File: src/rtl/ej32_boot_loader_if.sv
// ROM read port and RAM byte-write port between the boot loader and its neighbours.
// The loader drives the ROM address/enable and the RAM write side; the ROM and arbiter drive the rest.
interface ej32_boot_loader_if;
    logic        rom_en;
    logic [31:0] rom_a;
    logic [7:0]  rom_d;
    logic        ram_gnt;
    logic        ram_we;
    logic [31:0] ram_a;
    logic [7:0]  ram_d;

    modport master (
        output rom_en,
        output rom_a,
        input  rom_d,
        input  ram_gnt,
        output ram_we,
        output ram_a,
        output ram_d
    );

    modport slave (
        input  rom_en,
        input  rom_a,
        output rom_d,
        output ram_gnt,
        input  ram_we,
        input  ram_a,
        input  ram_d
    );
endinterface

File: src/rtl/ej32_boot_loader.sv
// Copies the eForth image from EBR ROM into working RAM at boot and keeps an additive checksum.
// The core is held off until done_o rises.
module ej32_boot_loader #(
    parameter int unsigned ROM_SZ   = 8192,
    parameter int unsigned IMG_SZ   = 8192,
    parameter logic [31:0] RAM_BASE = 32'h0
) (
    input  logic                       clk_i,
    input  logic                       rst_i,
    input  logic                       start_i,
    ej32_boot_loader_if.master         mem_io,
    output logic                       busy_o,
    output logic                       done_o,
    output logic [7:0]                 sum_o
);

    localparam int unsigned PW = $clog2(IMG_SZ) + 1;
    localparam logic [PW-1:0] ImgEnd = PW'(IMG_SZ);
    localparam logic [PW-1:0] LastWr = PW'(IMG_SZ - 1);

    if (IMG_SZ == 0 || IMG_SZ > ROM_SZ) begin : g_bad_size
        $error("ej32_boot_loader: IMG_SZ must be in 1..ROM_SZ");
    end

    typedef enum logic [1:0] {StIdle, StFill, StCopy, StDone} state_e;

    state_e        state_q;
    logic [PW-1:0] rd_ptr_q;
    logic [PW-1:0] wr_ptr_q;
    logic [7:0]    sum_q;
    logic          rd_more;

    assign rd_more = (rd_ptr_q < ImgEnd);

    always_ff @(posedge clk_i) begin
        if (rst_i) begin
            state_q  <= StIdle;
            rd_ptr_q <= '0;
            wr_ptr_q <= '0;
            sum_q    <= '0;
        end else begin
            unique case (state_q)
                StIdle, StDone: begin
                    if (start_i) begin
                        rd_ptr_q <= '0;
                        wr_ptr_q <= '0;
                        sum_q    <= '0;
                        state_q  <= StFill;
                    end
                end
                StFill: begin
                    // Byte 0 is being fetched this cycle, so the next fetch is byte 1.
                    rd_ptr_q <= PW'(1);
                    state_q  <= StCopy;
                end
                StCopy: begin
                    if (mem_io.ram_gnt) begin
                        wr_ptr_q <= wr_ptr_q + PW'(1);
                        sum_q    <= sum_q + mem_io.rom_d;
                        if (rd_more) begin
                            rd_ptr_q <= rd_ptr_q + PW'(1);
                        end
                        if (wr_ptr_q == LastWr) begin
                            state_q <= StDone;
                        end
                    end
                end
                default: state_q <= StIdle;
            endcase
        end
    end

    // A stall drops rom_en so the ROM keeps presenting the byte still waiting for its grant.
    always_comb begin
        mem_io.rom_en = 1'b0;
        mem_io.ram_we = 1'b0;
        mem_io.ram_a  = '0;
        mem_io.ram_d  = '0;
        unique case (state_q)
            StFill: mem_io.rom_en = 1'b1;
            StCopy: begin
                mem_io.rom_en = mem_io.ram_gnt & rd_more;
                mem_io.ram_we = mem_io.ram_gnt;
                mem_io.ram_a  = RAM_BASE + 32'(wr_ptr_q);
                mem_io.ram_d  = mem_io.rom_d;
            end
            default: ;
        endcase
    end

    assign mem_io.rom_a = 32'(rd_ptr_q);
    assign busy_o       = (state_q == StFill) || (state_q == StCopy);
    assign done_o       = (state_q == StDone);
    assign sum_o        = sum_q;

endmodule

File: src/flat_wrapper.sv
// flat-port wrapper written by rule: the top's interface ports become plain ports
module ej32_boot_loader_flat 
#(
    parameter int unsigned ROM_SZ   = 8192,
    parameter int unsigned IMG_SZ   = 8192,
    parameter logic [31:0] RAM_BASE = 32'h0
)
  (clk_i, rst_i, start_i, busy_o, done_o, sum_o, mem_io_rom_en, mem_io_rom_a, mem_io_rom_d, mem_io_ram_gnt, mem_io_ram_we, mem_io_ram_a, mem_io_ram_d);
  ej32_boot_loader_if mem_io_i ();
  input  logic clk_i;
  input  logic rst_i;
  input  logic start_i;
  output logic busy_o;
  output logic done_o;
  output logic [7:0] sum_o;
  output wire logic [$bits(mem_io_i.rom_en)-1:0] mem_io_rom_en;
  output wire logic [$bits(mem_io_i.rom_a)-1:0] mem_io_rom_a;
  input wire logic [$bits(mem_io_i.rom_d)-1:0] mem_io_rom_d;
  input wire logic [$bits(mem_io_i.ram_gnt)-1:0] mem_io_ram_gnt;
  output wire logic [$bits(mem_io_i.ram_we)-1:0] mem_io_ram_we;
  output wire logic [$bits(mem_io_i.ram_a)-1:0] mem_io_ram_a;
  output wire logic [$bits(mem_io_i.ram_d)-1:0] mem_io_ram_d;
  assign mem_io_rom_en = mem_io_i.rom_en;
  assign mem_io_rom_a = mem_io_i.rom_a;
  assign mem_io_i.rom_d = mem_io_rom_d;
  assign mem_io_i.ram_gnt = mem_io_ram_gnt;
  assign mem_io_ram_we = mem_io_i.ram_we;
  assign mem_io_ram_a = mem_io_i.ram_a;
  assign mem_io_ram_d = mem_io_i.ram_d;
  ej32_boot_loader #(.ROM_SZ(ROM_SZ), .IMG_SZ(IMG_SZ), .RAM_BASE(RAM_BASE)) u_core (.clk_i(clk_i), .rst_i(rst_i), .start_i(start_i), .mem_io(mem_io_i), .busy_o(busy_o), .done_o(done_o), .sum_o(sum_o));
endmodule
File: config.mk
export PLATFORM = asap7
export DESIGN_NAME = ej32_boot_loader_flat
export DESIGN_NICKNAME = d
export VERILOG_FILES = /design/src/rtl/ej32_boot_loader_if.sv /design/src/rtl/ej32_boot_loader.sv /design/src/flat_wrapper.sv
export SDC_FILE = /design/constraint.sdc
export NUM_CORES = 1
export LEC_CHECK = 0
export ABC_CLOCK_PERIOD_IN_PS = 290
export BUFFER_PORTS_ARGS = -buffer_cell BUFx4_ASAP7_75t_R
export CORE_MARGIN = 2.5
export CORE_UTILIZATION = 47
export CORNER = TC
export DETAILED_ROUTE_END_ITERATION = 10
export PLACE_DENSITY = 0.81
export SLEW_MARGIN = 25
export SYNTH_ARGS = -nofsm -noshare
export SYNTH_HDL_FRONTEND = slang
export SYNTH_SLANG_ARGS = --single-unit
File: constraint.sdc
# times in ps, capacitances in fF
create_clock -name clk_i -period 290 [get_ports clk_i]
set_input_delay 43.5 -clock clk_i [delete_from_list [all_inputs] [get_ports clk_i]]
set_output_delay 43.5 -clock clk_i [all_outputs]
set_load 5 [all_outputs]
File: asap7_excerpts/config.mk
# Excerpt of asap7/config.mk
# A value set with ?= is a default, which the design's own settings replace.
export DONT_USE_CELLS          = *x1p*_ASAP7* *xp*_ASAP7*
export DONT_USE_CELLS          += SDF* ICG*
export IO_PLACER_H             ?= M4
export IO_PLACER_V             ?= M5
export PLACE_DENSITY ?= 0.60
export MIN_ROUTING_LAYER       ?= M2
export MIN_CLK_ROUTING_LAYER   ?= M4
export MAX_ROUTING_LAYER       ?= M7
File: asap7_excerpts/tech.lef
# Excerpt of asap7/lef/asap7_tech_1x_201209.lef
LAYER M1
  TYPE ROUTING ;
  DIRECTION VERTICAL ;
  PITCH 0.036 ;
  WIDTH 0.018 ;
END M1
LAYER M2
  TYPE ROUTING ;
  DIRECTION HORIZONTAL ;
  WIDTH 0.018 ;
  PITCH 0.045 0.036 ;
END M2
LAYER M3
  TYPE ROUTING ;
  DIRECTION VERTICAL ;
  PITCH 0.036 ;
  WIDTH 0.018 ;
END M3
LAYER M4
  TYPE ROUTING ;
  DIRECTION HORIZONTAL ;
  PITCH 0.048 ;
  WIDTH 0.024 ;
END M4
LAYER M5
  TYPE ROUTING ;
  DIRECTION VERTICAL ;
  PITCH 0.048 ;
  WIDTH 0.024 ;
END M5
LAYER M6
  TYPE ROUTING ;
  DIRECTION HORIZONTAL ;
  PITCH 0.064 ;
  WIDTH 0.032 ;
END M6
LAYER M7
  TYPE ROUTING ;
  DIRECTION VERTICAL ;
  PITCH 0.064 ;
  WIDTH 0.032 ;
  TYPE ROUTING ;
  DIRECTION VERTICAL ;
END M7
# Excerpt of asap7/lef/asap7sc7p5t_28_R_1x_220121a.lef
SITE asap7sc7p5t
  CLASS CORE ;
  SIZE 0.054 BY 0.270 ;
END asap7sc7p5t
File: asap7_excerpts/setRC.tcl
# Excerpt of asap7/setRC.tcl
# kohm/um and fF/um, for estimates until the routed wires are extracted.
set_layer_rc -layer M2 -resistance 4.62311E-02 -capacitance 1.84542E-01
set_layer_rc -layer M3 -resistance 3.63251E-02 -capacitance 1.53955E-01
set_layer_rc -layer M4 -resistance 2.03083E-02 -capacitance 1.89434E-01
set_layer_rc -layer M5 -resistance 1.93005E-02 -capacitance 1.71593E-01
set_layer_rc -layer M6 -resistance 1.18619E-02 -capacitance 1.76146E-01
set_layer_rc -layer M7 -resistance 1.25311E-02 -capacitance 1.47030E-01
set_wire_rc -signal -resistance 3.23151E-02 -capacitance 1.73323E-01
set_wire_rc -clock -resistance 5.13971E-02 -capacitance 1.44549E-01
File: asap7_excerpts/cells.lib
/* An excerpt, not the whole library; the values are those that the flow read. Cells: for some kinds
   of gate, the type with the most total area after synthesis. It also covers part of the worst
   setup path after synthesis. Delay tables are given for some arcs of that path, cut to the rows
   and columns near its slews and loads. Where several tables fit an arc's edges, the slowest sets
   its delay; tables that set no delay on this path are left out. Units and nominal conditions, the
   same in each file, are given once. Other cells, attributes and tables are omitted. */
/* asap7/lib/NLDM/asap7sc7p5t_AO_RVT_TT_nldm_211120.lib.gz */
library (asap7sc7p5t_AO_RVT_TT_nldm_211120) {
  delay_model : table_lookup;
  capacitive_load_unit (1,ff);
  leakage_power_unit : "1pW";
  time_unit : "1ps";
  voltage_unit : "1V";
  nom_temperature : 25;
  nom_voltage : 0.7;
  operating_conditions (PVT_0P7V_25C) {
    process : 1;
    temperature : 25;
    voltage : 0.7;
  }
  lu_table_template (delay_template_7x7_x1) {
    variable_1 : input_net_transition;
    variable_2 : total_output_net_capacitance;
  }
  cell (AOI211x1_ASAP7_75t_R) {
    area : 0.17496;
    pin (Y) {
      direction : output;
      function : "(!A1 * !B * !C) + (!A2 * !B * !C)";
      max_capacitance : 46.08;
      timing () {
        related_pin : "B";
        timing_sense : negative_unate;
        timing_type : combinational;
        when : "(!A1 * A2 * !C)";
        cell_rise (delay_template_7x7_x1) {
          index_1 ("10, 20");
          index_2 ("0.72, 1.44");
          values ( \
            "14.2052, 18.4741", \
            "16.6929, 21.0094" \
          );
        }
      }
    }
    pin (A1) {
      direction : input;
      capacitance : 0.821352;
      rise_capacitance : 0.813361;
      fall_capacitance : 0.821352;
    }
    pin (A2) {
      direction : input;
      capacitance : 0.905058;
      rise_capacitance : 0.889274;
      fall_capacitance : 0.905058;
    }
    pin (B) {
      direction : input;
      capacitance : 0.880672;
      rise_capacitance : 0.866963;
      fall_capacitance : 0.880672;
    }
    pin (C) {
      direction : input;
      capacitance : 0.96419;
      rise_capacitance : 0.96419;
      fall_capacitance : 0.96351;
    }
  }
}
/* asap7/lib/NLDM/asap7sc7p5t_INVBUF_RVT_TT_nldm_220122.lib.gz */
library (asap7sc7p5t_INVBUF_RVT_TT_nldm_211120) {
  lu_table_template (delay_template_7x7_x1) {
    variable_1 : input_net_transition;
    variable_2 : total_output_net_capacitance;
  }
  cell (BUFx2_ASAP7_75t_R) {
    area : 0.0729;
    leakage_power () {
      value : 136.426;
    }
    pin (Y) {
      direction : output;
      function : "A";
      max_capacitance : 92.16;
    }
    pin (A) {
      direction : input;
      capacitance : 0.534279;
      rise_capacitance : 0.534279;
      fall_capacitance : 0.53423;
    }
  }
  cell (INVx1_ASAP7_75t_R) {
    area : 0.04374;
    leakage_power () {
      value : 51.1588;
    }
    pin (Y) {
      direction : output;
      function : "!A";
      max_capacitance : 46.08;
      timing () {
        related_pin : "A";
        timing_sense : negative_unate;
        timing_type : combinational;
        cell_fall (delay_template_7x7_x1) {
          index_1 ("20, 40, 80");
          index_2 ("0.72, 1.44, 2.88, 5.76, 11.52, 23.04");
          values ( \
            "10.1061, 13.3743, 18.4017, 27.697, 46.399, 83.5346", \
            "13.269, 17.8226, 24.5832, 35.049, 53.655, 90.7296", \
            "17.3575, 23.7179, 33.1966, 47.1425, 68.0362, 105.158" \
          );
        }
      }
    }
    pin (A) {
      direction : input;
      capacitance : 0.619928;
      rise_capacitance : 0.619928;
      fall_capacitance : 0.619647;
    }
  }
}
/* asap7/lib/NLDM/asap7sc7p5t_SEQ_RVT_TT_nldm_220123.lib */
library (asap7sc7p5t_SEQ_RVT_TT_nldm_220123) {
  cell (DFFHQNx1_ASAP7_75t_R) {
    area : 0.2916;
    leakage_power () {
      value : 229.737;
    }
    pin (QN) {
      direction : output;
      function : "IQN";
      max_capacitance : 46.08;
    }
    pin (CLK) {
      direction : input;
      capacitance : 0.474736;
      rise_capacitance : 0.474467;
      fall_capacitance : 0.474736;
    }
    pin (D) {
      direction : input;
      capacitance : 0.558822;
      rise_capacitance : 0.558822;
      fall_capacitance : 0.555706;
    }
    ff (IQN,IQNN) {
      clocked_on : "CLK";
      next_state : "!D";
    }
  }
}
/* asap7/lib/NLDM/asap7sc7p5t_SIMPLE_RVT_TT_nldm_211120.lib.gz */
library (asap7sc7p5t_SIMPLE_RVT_TT_nldm_211120) {
  lu_table_template (delay_template_7x7_x1) {
    variable_1 : input_net_transition;
    variable_2 : total_output_net_capacitance;
  }
  cell (AND2x2_ASAP7_75t_R) {
    area : 0.08748;
    pin (Y) {
      direction : output;
      function : "(A * B)";
      max_capacitance : 92.16;
      timing () {
        related_pin : "A";
        timing_sense : positive_unate;
        timing_type : combinational;
        cell_fall (delay_template_7x7_x1) {
          index_1 ("20, 40, 80");
          index_2 ("1.44, 2.88");
          values ( \
            "25.4196, 28.5315", \
            "32.0602, 35.2617", \
            "42.0096, 45.4473" \
          );
        }
      }
    }
    pin (A) {
      direction : input;
      capacitance : 0.483326;
      rise_capacitance : 0.483326;
      fall_capacitance : 0.470103;
    }
    pin (B) {
      direction : input;
      capacitance : 0.526322;
      rise_capacitance : 0.526025;
      fall_capacitance : 0.526322;
    }
  }
  cell (AND3x1_ASAP7_75t_R) {
    area : 0.08748;
    leakage_power () {
      value : 100.76;
    }
    pin (Y) {
      direction : output;
      function : "(A * B * C)";
      max_capacitance : 46.08;
    }
    pin (A) {
      direction : input;
      capacitance : 0.589755;
      rise_capacitance : 0.589102;
      fall_capacitance : 0.589755;
    }
    pin (B) {
      direction : input;
      capacitance : 0.553015;
      rise_capacitance : 0.553015;
      fall_capacitance : 0.541101;
    }
    pin (C) {
      direction : input;
      capacitance : 0.55229;
      rise_capacitance : 0.55229;
      fall_capacitance : 0.539277;
    }
  }
  cell (MAJx2_ASAP7_75t_R) {
    area : 0.13122;
    pin (Y) {
      direction : output;
      function : "(A * B) + (A * C) + (B * C)";
      max_capacitance : 92.16;
      timing () {
        related_pin : "C";
        timing_sense : positive_unate;
        timing_type : combinational;
        when : "(!A * B)";
        cell_fall (delay_template_7x7_x1) {
          index_1 ("10, 20");
          index_2 ("1.44, 2.88");
          values ( \
            "28.7274, 32.2831", \
            "31.6061, 35.1627" \
          );
        }
      }
    }
    pin (A) {
      direction : input;
      capacitance : 0.597618;
      rise_capacitance : 0.597254;
      fall_capacitance : 0.597618;
    }
    pin (B) {
      direction : input;
      capacitance : 1.12771;
      rise_capacitance : 1.11877;
      fall_capacitance : 1.12771;
    }
    pin (C) {
      direction : input;
      capacitance : 0.95901;
      rise_capacitance : 0.95901;
      fall_capacitance : 0.958178;
    }
  }
  cell (OR3x1_ASAP7_75t_R) {
    area : 0.08748;
    leakage_power () {
      value : 98.7865;
    }
    pin (Y) {
      direction : output;
      function : "(A) + (B) + (C)";
      max_capacitance : 46.08;
    }
    pin (A) {
      direction : input;
      capacitance : 0.591509;
      rise_capacitance : 0.591509;
      fall_capacitance : 0.589412;
    }
    pin (B) {
      direction : input;
      capacitance : 0.553062;
      rise_capacitance : 0.541743;
      fall_capacitance : 0.553062;
    }
    pin (C) {
      direction : input;
      capacitance : 0.553348;
      rise_capacitance : 0.540973;
      fall_capacitance : 0.553348;
    }
  }
  cell (XNOR2x2_ASAP7_75t_R) {
    area : 0.16038;
    pin (Y) {
      direction : output;
      function : "(A * B) + (!A * !B)";
      max_capacitance : 92.16;
      timing () {
        related_pin : "B";
        timing_sense : positive_unate;
        timing_type : combinational;
        when : "A";
        cell_fall (delay_template_7x7_x1) {
          index_1 ("10, 20");
          index_2 ("1.44, 2.88");
          values ( \
            "27.3931, 31.0147", \
            "29.8218, 33.4497" \
          );
        }
      }
    }
    pin (A) {
      direction : input;
      capacitance : 0.972655;
      rise_capacitance : 0.968393;
      fall_capacitance : 0.972655;
    }
    pin (B) {
      direction : input;
      capacitance : 0.940348;
      rise_capacitance : 0.940348;
      fall_capacitance : 0.83577;
    }
  }
}
* Word level (Yosys, flattened, before mapping) *
Index checks and enable logic that the tools add are counted.

storage, ports and cells
  logic and storage cells = 41
  output and inout bits = 84
  input bits = 12
  register bits after elaboration = 38

operators by class
  reduce and logical (&&, ||, !) cells = 7
  $lt $le $gt $ge = 1
  $add $sub $neg = 3
  bitwise gates (word level) = 1
  multiplexer cells = 17
  equal/unequal tests = 8

operators with widths
  kind                                                                      number
  14-bit two-way mux                                                        5
  14-bit case mux with 3 select lines                                       1
  14-bit by 1-bit adder with 14-bit output (second input constant)          2
  14-bit case mux with 2 select lines                                       1
  8-bit two-way mux                                                         3
  8-bit case mux with 2 select lines                                        1
  14-bit by 13-bit equality test with 1-bit output (second input constant)  1
  14-bit < comparator (second input constant)                               1
  3-bit AND reduction                                                       3
  8-bit adder                                                               1
  2-bit two-way mux                                                         3
  2-bit case mux with 3 select lines                                        1
  2-bit equality test (second input constant)                               2
  2-bit by 1-bit != test with 1-bit output (second input constant)          2
  2-bit != test (second input constant)                                     2
  2-bit by 1-bit equality test with 1-bit output (second input constant)    1
  2-bit zero test                                                           1
  1-bit case mux with 2 select lines                                        1
  2-bit nonzero test                                                        1
  2-bit OR reduction                                                        1
  1-bit AND                                                                 1
  1-bit logical OR                                                          1
  1-bit two-way mux                                                         1

* Longest topological paths before layout *
  word-level depth = 4
  mapped depth = 9
  mapped depth without buffers = 9

* Worst setup path after synthesis *
Ideal clock, no wire load.

  kind = register to register
  start point = register u_core.sum_q[0] (netlist: u_core.sum_o[0])
  end point = register u_core.sum_q[4] (netlist: u_core.sum_o[4])
  clock period less this slack = 318.8 ps
  slack = -28.8 ps
  arrival = 298.0 ps
  setup time = 20.8 ps
  data required time = 269.2 ps
  cell stages (with the launch flop) = 10
  path buffers = 0
  cells stage by stage = DFFHQNx1 INVx1 AND2x2 FAx1 INVx1 MAJx2 MAJx2 XNOR2x2 OA211x2 AOI211x1

between the ends
  cells in the longest elaborated chain, start to end = 3

ends and longest elaborated chain
  element                             RTL line                RTL
  from (decl)                         ej32_boot_loader.sv:30  logic [7:0] sum_q;
  from (signal assigned)              ej32_boot_loader.sv:59  sum_q <= sum_q + mem_io.rom_d;
  8-bit adder                         ej32_boot_loader.sv:59
  8-bit two-way mux                   ej32_boot_loader.sv:57  if (mem_io.ram_gnt) begin
  8-bit case mux with 2 select lines  ej32_boot_loader.sv:42  unique case (state_q)

Every way passes these cells. The select of a mux whose other input is x is not followed.
A chain may end at the register's enable or synchronous reset.

* Final worst setup path *
  start point = register u_core.state_q[0]
  end point = register u_core.rd_ptr_q[13]

between the ends
  cells in the longest elaborated chain, start to end = 4
  elaborated cells between the ends (all ways) = 10
  classes of those cells = eq/ne (6); mux (1); reduce/logical (3)

ends and longest elaborated chain
  element                                                        RTL line                RTL
  from (decl)                                                    ej32_boot_loader.sv:27  state_e state_q;
  from (signal assigned)                                         ej32_boot_loader.sv:37  state_q <= StIdle;
  from (signal assigned)                                         ej32_boot_loader.sv:48  state_q <= StFill;
  from (signal assigned)                                         ej32_boot_loader.sv:54  state_q <= StCopy;
  2-bit equality test / 2-bit zero test (equally long branches)  ej32_boot_loader.sv:42
  2-bit OR reduction                                             ej32_boot_loader.sv:42
  2-bit != test (no line)                                        --
  3-bit AND reduction (no line)                                  --
  to (signal assigned)                                           ej32_boot_loader.sv:61  rd_ptr_q <= rd_ptr_q + PW'(1);
  to (decl)                                                      ej32_boot_loader.sv:28  logic [PW-1:0] rd_ptr_q;

Parallel ways exist; a longest one is shown, timed or not.

* Use of the excerpt's cells after synthesis *
cells by type
  cell type         number  area of all instances (µm²)
  DFFHQNx1          38      11.081
  BUFx2             48      3.499
  AND3x1            30      2.624
  OR3x1             25      2.187
  AND2x2            20      1.750
  INVx1             37      1.618
  XNOR2x2           10      1.604
  MAJx2             5       0.656
  AOI211x1          3       0.525
  other types (25)  118     12.641
  total             334     38.185

* Cell delays on the worst setup path before layout *
Ideal clock, no wire load.

launch
  kind = register to register
  launch clock arrival = 0.0 ps

arcs
  cell type  pins       edge in and out  input slew (ps)  output load (fF)  arc delay (ps)  output arrival (ps)
  DFFHQNx1   CLK -> QN  rise -> rise     0.0              2.17              54.1            54.1
  INVx1      A -> Y     rise -> fall     31.1             6.06              32.7            86.8
  AND2x2     A -> Y     fall -> fall     44.9             1.49              33.4            120.2
  FAx1       CI -> CON  fall -> rise     11.3             1.59              27.5            147.7
  INVx1      A -> Y     rise -> fall     55.7             0.96              16.6            164.3
  MAJx2      C -> Y     fall -> fall     18.7             1.44              31.2            195.5
  MAJx2      C -> Y     fall -> fall     13.5             0.84              28.3            223.8
  XNOR2x2    B -> Y     fall -> fall     11.7             1.51              28.0            251.7
  OA211x2    A2 -> Y    fall -> fall     12.2             0.88              32.0            283.7
  AOI211x1   B -> Y     fall -> rise     14.1             0.56              14.3            298.0

end of the path
  arrival = 298.0 ps
  data required time = 269.2 ps
  slack = -28.8 ps

==> flow_summary.toml <==
[global_routing]
grtUsageTotal_pct = 5.67
grt_pass1_vias = 2966
grt_first_pass_wirelength_um = 1470
grt-ovfl-total = 0
grt_max_degree = 16

[floorplanning]
start_util_pct = 49.3
die_area_um2 = 196
core-area_um2 = 77.4
fp.dieH_um = 14.0
die_w_um = 14.0
io_pins = 96
row_count = 32

[placement]
dp_hpwl_um = 761
pre_cts_ws_ps = -18.6
io_buffers = 59
gp_congestion = 0.534

[worst_setup_path]
crit_type = "flop to flop"
worst_setup_path_start_kind = "flop"
regToRegSetupSlack_ps = -13
setup.worst_path.start = "u_core.state_q[0]"
r2r-end = "u_core.rd_ptr_q[13]"
cp_max_fo = 5
cp.required_ps = 332
crit_chain = "AND3x1 > AOI211x1 > OR5x1 > OR4x1 > OR3x1 > AOI21x1"
rr_startpoint = "u_core.state_q[0]"
r2r_cells = 6
crit_arrival_ps = 345
slowest_stage = "DFFHQNx1"
cp-end-kind = "flop"
max_stage_delay_ps = 69

[cts]
clkSlewWorstSetupHoldPaths_ps = 40
clock_latency_ps = 55
numClockSinks = 38
htreeDepth = 2
cts_buffers = 5
cts_tree = "done"
cts-root-buf = "BUFx2"
clock_path_buffers = 2

[routing]
via_count = 3223
dr.pass1.iters = 2
wirelength_um = 1010
drcViolationCount = 0
via_per_inst = 6.29
drt_iter0_markers = 62
wl_per_cell_um = 1.97
postRouteAntennaNets = 0

[synth]
ys_warn_count = 1
syn_area_um2 = 38.2
synthTopCellsByArea = "DFFHQNx1 (29%), BUFx2 (9.2%), AND3x1 (6.9%), OR3x1 (5.7%), AND2x2 (4.6%)"
synthCells = 334
avgSynthCellArea_um2 = 0.114
synth_top_area_cell = "DFFHQNx1"
yosysSeqAreaShare_pct = 29.0
synth.distinct_cells = 34
synth.top_cell.area_share_pct = 29.0
ys_ff_latch = 38

[worst_hold_path]
hold_end = "u_core.state_q[0]"
min_path_cells = 2
min_path_type = "input port to flop"
hp-start = "rst_i"

[timing]
period_share_pct = 104
hold_violations = 0
fin_ws_ps = -12.9
rsz0062_at_grt = "true"
slew_headroom_pct = 77.3
worst_slew_pin_slew_ps = 72.6
slew_violations = 0
max_freq_mhz = 3300
fin_worst_skew_ps = 5.39
finalCriticalPeriod_ps = 303
whs_ps = 12.6
setup_violations = 20

[final_layout]
fin_util_pct = 68.7
diodes = 0
nNetsFinal = 460
syn_to_final_growth_pct = 39.4
final_layout_size_suffix_gt1_share_pct = 48.9

[run_status]
status = "finished with violations"
violations = "setup timing"

[flow_run]
drv_cap = 0

[power]
vdd_drop_max_v = 0.00258
p_leak_nw = 62.6
cellPowerDensity_nw_per_um2 = 6360
[metrics by stage]
stage	TNS (ps)	total power [W]	cells	instance area, um^2
detailed placement	-97.6	0.000244	480	47.5
global placement	-52.7	0.000243	480	47.5
floorplan	-74.4	0.000232	369	39.9
finish	-131	0.000339	512	53.2
CTS	-85.9	0.000327	499	50.3
global route	-367	0.000348	512	53.2
[final cells by class]
type / count / area, um^2
Fill cell: 392 / 24.2
Multi-Input combinational cell: 206 / 22.8
Timing Repair Buffer: 121 / 13.5
Sequential cell: 38 / 11.1
Tap cell: 64 / 1.87
Inverter: 39 / 1.81
Tie cell: 36 / 1.57
Clock buffer: 6 / 0.481
Clock inverter: 2 / 0.146
[repair_timing]
action,CTS,global route
setup buffers,10,12
gates cloned,2,1
endpoints found under the hold margin,0,0
hold buffers,0,0
gates resized for setup,53,39
endpoints found under the setup margin,37,39
pin swaps,10,24
[report_power, final]
part / total, W / internal (W) / switching (W)
clock network: 0.0000825 / 0.0000267 / 0.0000558
logic: 0.0000984 / 0.0000414 / 0.0000569
registers: 0.000158 / 0.000156 / 0.00000155
total: 0.000339 / 0.000224 / 0.000114
[placed cells by master (no fill, tap or decap), types with 11 or more instances in the layout]
cell type / synthesis / final
TIELOx1: 1 / 36
BUFx4: 0 / 35
INVx1: 37 / 33
BUFx3: 2 / 47
AND2x2: 20 / 17
AND3x1: 30 / 28
BUFx6f: 0 / 35
OR3x1: 25 / 25
NAND2x1: 17 / 15
OR4x1: 11 / 11
NOR2x2: 0 / 12
DFFHQNx1: 38 / 38
[registers in the layout, summed over array words and instances, names as in the netlist]
signal,flops
u_core.sum_o,8
u_core.state_q,2
u_core.rd_ptr_q,14
u_core.wr_ptr_q,14
[Yosys cell counts, drive strengths merged]
cell	n
AND2	21
AND3	31
AO21	10
AO211	1
AO22	1
AO221	3
AO222	1
AOI21	6
AOI211	3
AOI221	1
BUF	51
DFFHQN	38
FA	1
INV	39
MAJ	5
NAND2	17
NAND3	1
NOR2	16
OA21	7
OA211	7
OAI21	8
OAI22	1
OR2	7
OR3	25
OR4	11
OR5	4
TIELO	1
XNOR2	10
XOR2	7
[kinds of logic (layout without fill, tap and decap cells)]
group	after synthesis	count (layout)	synth area share, %
AND/OR/NAND/NOR	133	133	31.6
buffers and inverters	90	168	14.5
AO/OA/AOI/OAI	49	50	15.4
flip-flops	38	38	29.0
XOR/XNOR	17	17	7.14
adder cells (fa/ha/maj)	6	6	2.25
other	1	36	0.115
[how the worst max path moves through the flow]
stage                                      to  slack, ps  cells after the start
after global routing       u_core.rd_ptr_q[9]        -20                      7
after CTS                 u_core.rd_ptr_q[13]        -13                      6
after floorplan           u_core.rd_ptr_q[13]        -16                      7
final                     u_core.rd_ptr_q[13]        -13                      6
after detailed placement   u_core.rd_ptr_q[9]        -19                      7
after global placement     u_core.rd_ptr_q[9]        -14                      7
[worst max-delay path, delay by kind of cell, from the launching register on]
family           cells  cell delay (ps)
AO/OA/AOI/OAI        2               35
AND/OR/NAND/NOR      4              185
flip-flops           1               69
[layer usage]
metal	track usage (%)	up-vias	routed length, um
M7	0	-	0
M6	0	0	0
M5	2.11	0	62
M4	3.65	68	130
M3	10.9	223	466
M2	11.1	1663	351
M1	-	1269	-
No activity file was read; power rests on OpenSTA's default activity.
